`config.mk`:
```
export PLATFORM = ihp-sg13g2
export DESIGN_NAME = bcd_cascade_ctrl
export DESIGN_NICKNAME = d
export VERILOG_FILES = /design/src/rtl/bcd_cascade_ctrl.sv
export SDC_FILE = /design/constraint.sdc
export NUM_CORES = 1
export LEC_CHECK = 0
export ABC_AREA = 0
export CAP_MARGIN = 20
export CORE_AREA = 18 18 81 84
export CTS_CLUSTER_DIAMETER = 40
export CTS_CLUSTER_SIZE = 7
export DETAILED_ROUTE_END_ITERATION = 6
export DIE_AREA = 0 0 99 102
export DONT_BUFFER_PORTS = 1
export GPL_ROUTABILITY_DRIVEN = 0
export PLACE_DENSITY = 0.45
export SLEW_MARGIN = 30
export SYNTH_ARGS = -nofsm -noshare
export SYNTH_HDL_FRONTEND = slang
export SYNTH_SLANG_ARGS = --single-unit
```
`constraint.sdc`:
```
create_clock -name clk -period 2.5 [get_ports clk]
set_input_delay 0.25 -clock clk [delete_from_list [all_inputs] [get_ports clk]]
set_output_delay 0.25 -clock clk [all_outputs]
set_load 0.05 [all_outputs]
```
`src/rtl/bcd_cascade_ctrl.sv`:
```
// Sequencer for a cascade of BCD counter digits: prescaled count tick, carry-gated
// per-digit enables, preset load strobe, direction latch and terminal-count detection.
module bcd_cascade_ctrl #(
  parameter int DIGITS   = 4,
  parameter int PRESCALE = 10,
  parameter int WRAP     = 0
) (
  input  logic              clk,
  input  logic              clr,
  input  logic              start,
  input  logic              stop,
  input  logic              load_req,
  input  logic              dir_up,
  input  logic [DIGITS-1:0] digit_co,
  output logic [DIGITS-1:0] digit_en,
  output logic              digit_load,
  output logic              digit_up,
  output logic              busy,
  output logic              done,
  output logic [2:0]        state
);

  localparam int CW = (PRESCALE > 1) ? $clog2(PRESCALE) : 1;
  localparam logic [CW-1:0] CNT_MAX = CW'(PRESCALE - 1);
  localparam bit WRAP_EN = (WRAP != 0);

  typedef enum logic [2:0] {
    S_IDLE  = 3'd0,
    S_LOAD  = 3'd1,
    S_RUN   = 3'd2,
    S_PAUSE = 3'd3,
    S_DONE  = 3'd4
  } state_t;

  state_t          state_q, state_d;
  logic [CW-1:0]   cnt_q, cnt_d;
  logic            dir_q, dir_d;
  logic            done_q, done_d;
  logic            tick, term, wrap;
  logic            carry;

  // A stop arriving on the tick cycle suppresses the tick entirely.
  assign tick = (state_q == S_RUN) && (cnt_q == CNT_MAX) && !stop;
  assign term = tick && (&digit_co);
  assign wrap = term && dir_q && WRAP_EN;

  always_ff @(posedge clk or negedge clr) begin
    if (!clr) begin
      state_q <= S_IDLE;
      cnt_q   <= '0;
      dir_q   <= 1'b0;
      done_q  <= 1'b0;
    end else begin
      state_q <= state_d;
      cnt_q   <= cnt_d;
      dir_q   <= dir_d;
      done_q  <= done_d;
    end
  end

  always_comb begin
    state_d = state_q;
    cnt_d   = cnt_q;
    dir_d   = dir_q;
    case (state_q)
      S_IDLE: begin
        if (load_req) begin
          state_d = S_LOAD;
        end else if (start) begin
          state_d = S_RUN;
          dir_d   = dir_up;
        end
      end
      S_LOAD: begin
        state_d = S_IDLE;
        cnt_d   = '0;
      end
      S_RUN: begin
        // The prescaler freezes on the stop cycle so a resume continues where it left off.
        if (!stop) cnt_d = (cnt_q == CNT_MAX) ? '0 : cnt_q + 1'b1;
        if (stop) begin
          state_d = S_PAUSE;
        end else if (term && !wrap) begin
          state_d = S_DONE;
        end
      end
      S_PAUSE: begin
        if (load_req) begin
          state_d = S_LOAD;
        end else if (start && !stop) begin
          state_d = S_RUN;
          dir_d   = dir_up;
        end
      end
      S_DONE: begin
        if (load_req) state_d = S_LOAD;
      end
      default: state_d = S_IDLE;
    endcase
    done_d = (state_d == S_DONE) && (state_q != S_DONE);
  end

  always_comb begin
    carry = 1'b1;
    for (int i = 0; i < DIGITS; i++) begin
      digit_en[i] = tick && carry;
      carry       = carry && digit_co[i];
    end
    if (state_q == S_LOAD) begin
      digit_en = '1;
    end else if (term && !wrap) begin
      digit_en = '0;
    end
    digit_load = (state_q == S_LOAD);
    busy       = (state_q == S_RUN);
    digit_up   = dir_q;
    done       = done_q;
    state      = state_q;
  end

endmodule

```
==> metrics.md <==
| Metric | Value |
|---|---|
| Largest net degree at the start of global routing | `10` |
| Maximum clock rate | `497.8 MHz` |
| Register area | `440.9 µm²` |
| CP Data Required Time | `2.25 ns` |
| Synth cell count leaders | `inv_1 (11), o21ai_1 (10), dfrbpq_1 (9)` |
| Post-synth cell types | `24` |
| Max Buffers Root-to-Sink | `2` |
| Area of the mapped netlist | `0.001089 mm²` |
| Design Power | `0.5900 mW` |
| Number of core rows | `17` |
| Vias in the first global route | `541` |
| Status | `finished, final reports clean` |
| CTS Hold Buffers Added | `0` |
| Pwr dens | `533.9 mW/mm²` |
| Worst IR Drop VDD | `1.654 mV` |
| Drt total wl | `2184 µm` |
| Final #Nets | `93` |
| CP Cell Sequence | `nand2b_2 -> nor2_2 -> nand3_1 -> o21ai_1` |
| Clk sink count | `9` |
| Critical Path Start Type | `register` |
| Synth area leaders | `dfrbpq_1 (41%), o21ai_1 (8.3%), inv_1 (5.5%)` |
| Post-synth top area share | `0.4050` |
| Placed cell count | `78` |
| CTS root buf | `buf_2` |
| Layout Cells excl Fill | `82` |
| WL Metal2 | `1305 µm` |
| Worst-Skew Late Latency | `0.16 ns` |
| Final ANT Viol Nets | `0` |
| RSZ-0062 raised after global routing | `false` |
| Final Max Slew Viols | `0` |
| GRT overflow | `0` |
| Top FF cell, synth | `dfrbpq_1` |
| Max_cap viols | `0` |
| Total CTS buffers | `3` |
| Multi-input logic area | `564.3 µm²` |
| Area leader, netlist | `dfrbpq_1` |
| DRT iter0 DRCs | `21` |
| Final setup TNS | `0 ns` |
| Starting density of the core | `0.2715` |
| Routed len/inst | `26.63 µm` |
| Antenna violations before repair | `0` |
| Worst-margin pin slew | `0.5560 ns` |
| Syn Inst Count | `78` |
| Avg Cell Area, Syn | `13.96 µm²` |
| Critical path peak fanout | `8` |
| Slowest stage cell, crit path | `o21ai_1` |
| Post-DP HPWL | `1780 µm` |
| CTS tree | `done` |
| Die height | `102 µm` |
| Fin. Hold Viols | `0` |
| Tap cells | `0` |
| Worst hold path class | `input pin to async pin` |
| CP peak stage delay | `0.51 ns` |
| Die area | `0.01010 mm²` |
| Max-fanout violation count | `0` |
| Register area share after synthesis | `0.4050` |
| Final setup fails | `0` |
| Critical path type | `register to output pin` |
| P_leak | `182.2 nW` |
| Minimum clock period | `2.009 ns` |
| Synthesis-stage register bit count | `9` |
| Layout cell share with drive strength beyond 1 | `0.09756` |
| Metal3 Wirelength | `870 µm` |
| Global-route wire length before repair | `3506 µm` |
| Clock skew | `0.001651 ns` |
| GRT Overall Usage | `0.03306` |
| Fillcell total | `286` |
| H-Tree Depth | `1` |
| Drt via density | `6.463` |
| Final period util | `0.8036` |
| # Post-CTS Setup Buffers | `0` |
| Port bufs | `0` |
| Syn Nets | `88` |
| Clock slew at the register clock pins of the worst setup and hold paths | `0.06 ns` |
| Area Growth Syn to Fin | `1.500%` |
| DRC violation count after routing | `0` |
| CP endpoint kind | `output pin` |
| Crit path DAT | `1.76 ns` |
| Io pins | `21` |
| First drt pass iteration count | `4` |
| Top-count cell post-synth | `inv_1` |
| Yosys synthesis warning count | `1` |
| Slew margin rel. | `0.7783` |
| Routed wl Metal4 | `7 µm` |
| N_diodes | `0` |
| Die X | `99 µm` |
| Resized Gates After CTS | `0` |
| DR vias | `530` |
| Core footprint | `0.004010 mm²` |
## placed cells by master (no fill, tap or decap), types with 2 or more instances in the layout
| cell type | Yosys | layout |
|---|---|---|
| inv_1 | 11 | 12 |
| nand3_1 | 3 | 3 |
| buf_2 | 0 | 3 |
| nand2b_1 | 3 | 3 |
| dfrbpq_1 | 9 | 9 |
| nor2_2 | 2 | 2 |
| nor3_1 | 4 | 4 |
| o21ai_1 | 10 | 10 |
| a22oi_1 | 2 | 2 |
| nor2_1 | 6 | 6 |
| nand2_1 | 6 | 6 |
| nand4_1 | 5 | 5 |
| a21oi_1 | 3 | 3 |
| a21o_1 | 3 | 3 |
## routing by layer
layer	share of wire	up-vias	GRT usage
Metal1	-	283	-
Metal4	0.0032	0	0
Metal2	0.60	243	0.08980
Metal5	0	-	0
Metal3	0.40	4	0.04682
## power breakdown
group          switching (mW)  total (mW)  internal [mW]
Combinational           0.181       0.237         0.0559
Sequential             0.0533       0.296          0.243
Clock                  0.0317      0.0569         0.0250
Total                   0.266       0.590          0.324
## sequential cells by signal (all words and copies together) (netlist names)
register and cells:
done 1, state 3, cnt_q 4, digit_up 1
## cell type report
type | count | share of cell area
clock inverters | 1 | 0.004926
multi-input cells | 57 | 0.5107
clock buffers | 3 | 0.02463
repair buffers | 1 | 0.006568
flip-flops and latches | 9 | 0.3990
inverters | 11 | 0.05419
## critical path, delay by kind of cell, from the launching register on
family | cells | cell delay (ns)
and+or+nand+nor | 3 | 0.73
DFF | 1 | 0.36
AOI/OAI and AO/OA | 1 | 0.51
## worst paths after layout
check                      depth (start not counted)  slack (ns)     start          end
setup / recovery                                   4        0.49  state[2]  digit_en[2]
hold reg to reg                                    2        0.34  cnt_q[2]     cnt_q[2]
min in group clk                                   1        0.21  load_req     state[0]
setup reg to reg                                   4        1.23  state[2]     cnt_q[1]
hold / removal                                     0        0.18       clr     cnt_q[0]
max in group asynchronous                          0        2.30       clr     cnt_q[3]
## kinds of logic after synthesis
group,count (synthesis),share of synthesized area
buffers and inverters,12,0.07667
AOI/OAI and AO/OA,18,0.1633
muxes,1,0.01667
and+or+nand+nor,38,0.3384
DFF,9,0.4050
## through the flow
step | area [µm²] | hold WS, ns | setup slack, ns | util
CTS | 1105 | 0.1844 | 0.4980 | 0.2756
detailed placement | 1072 | 0.3267 | 0.6872 | 0.2674
global route | 1105 | 0.1632 | 0.3506 | 0.2756
floorplan | 1089 | 0.2978 | 0.8639 | -
global placement | 1072 | 0.3230 | 0.7178 | 0.2674
finish | 1105 | 0.1843 | 0.4910 | 0.2756
(Power assumes the default switching activity.)
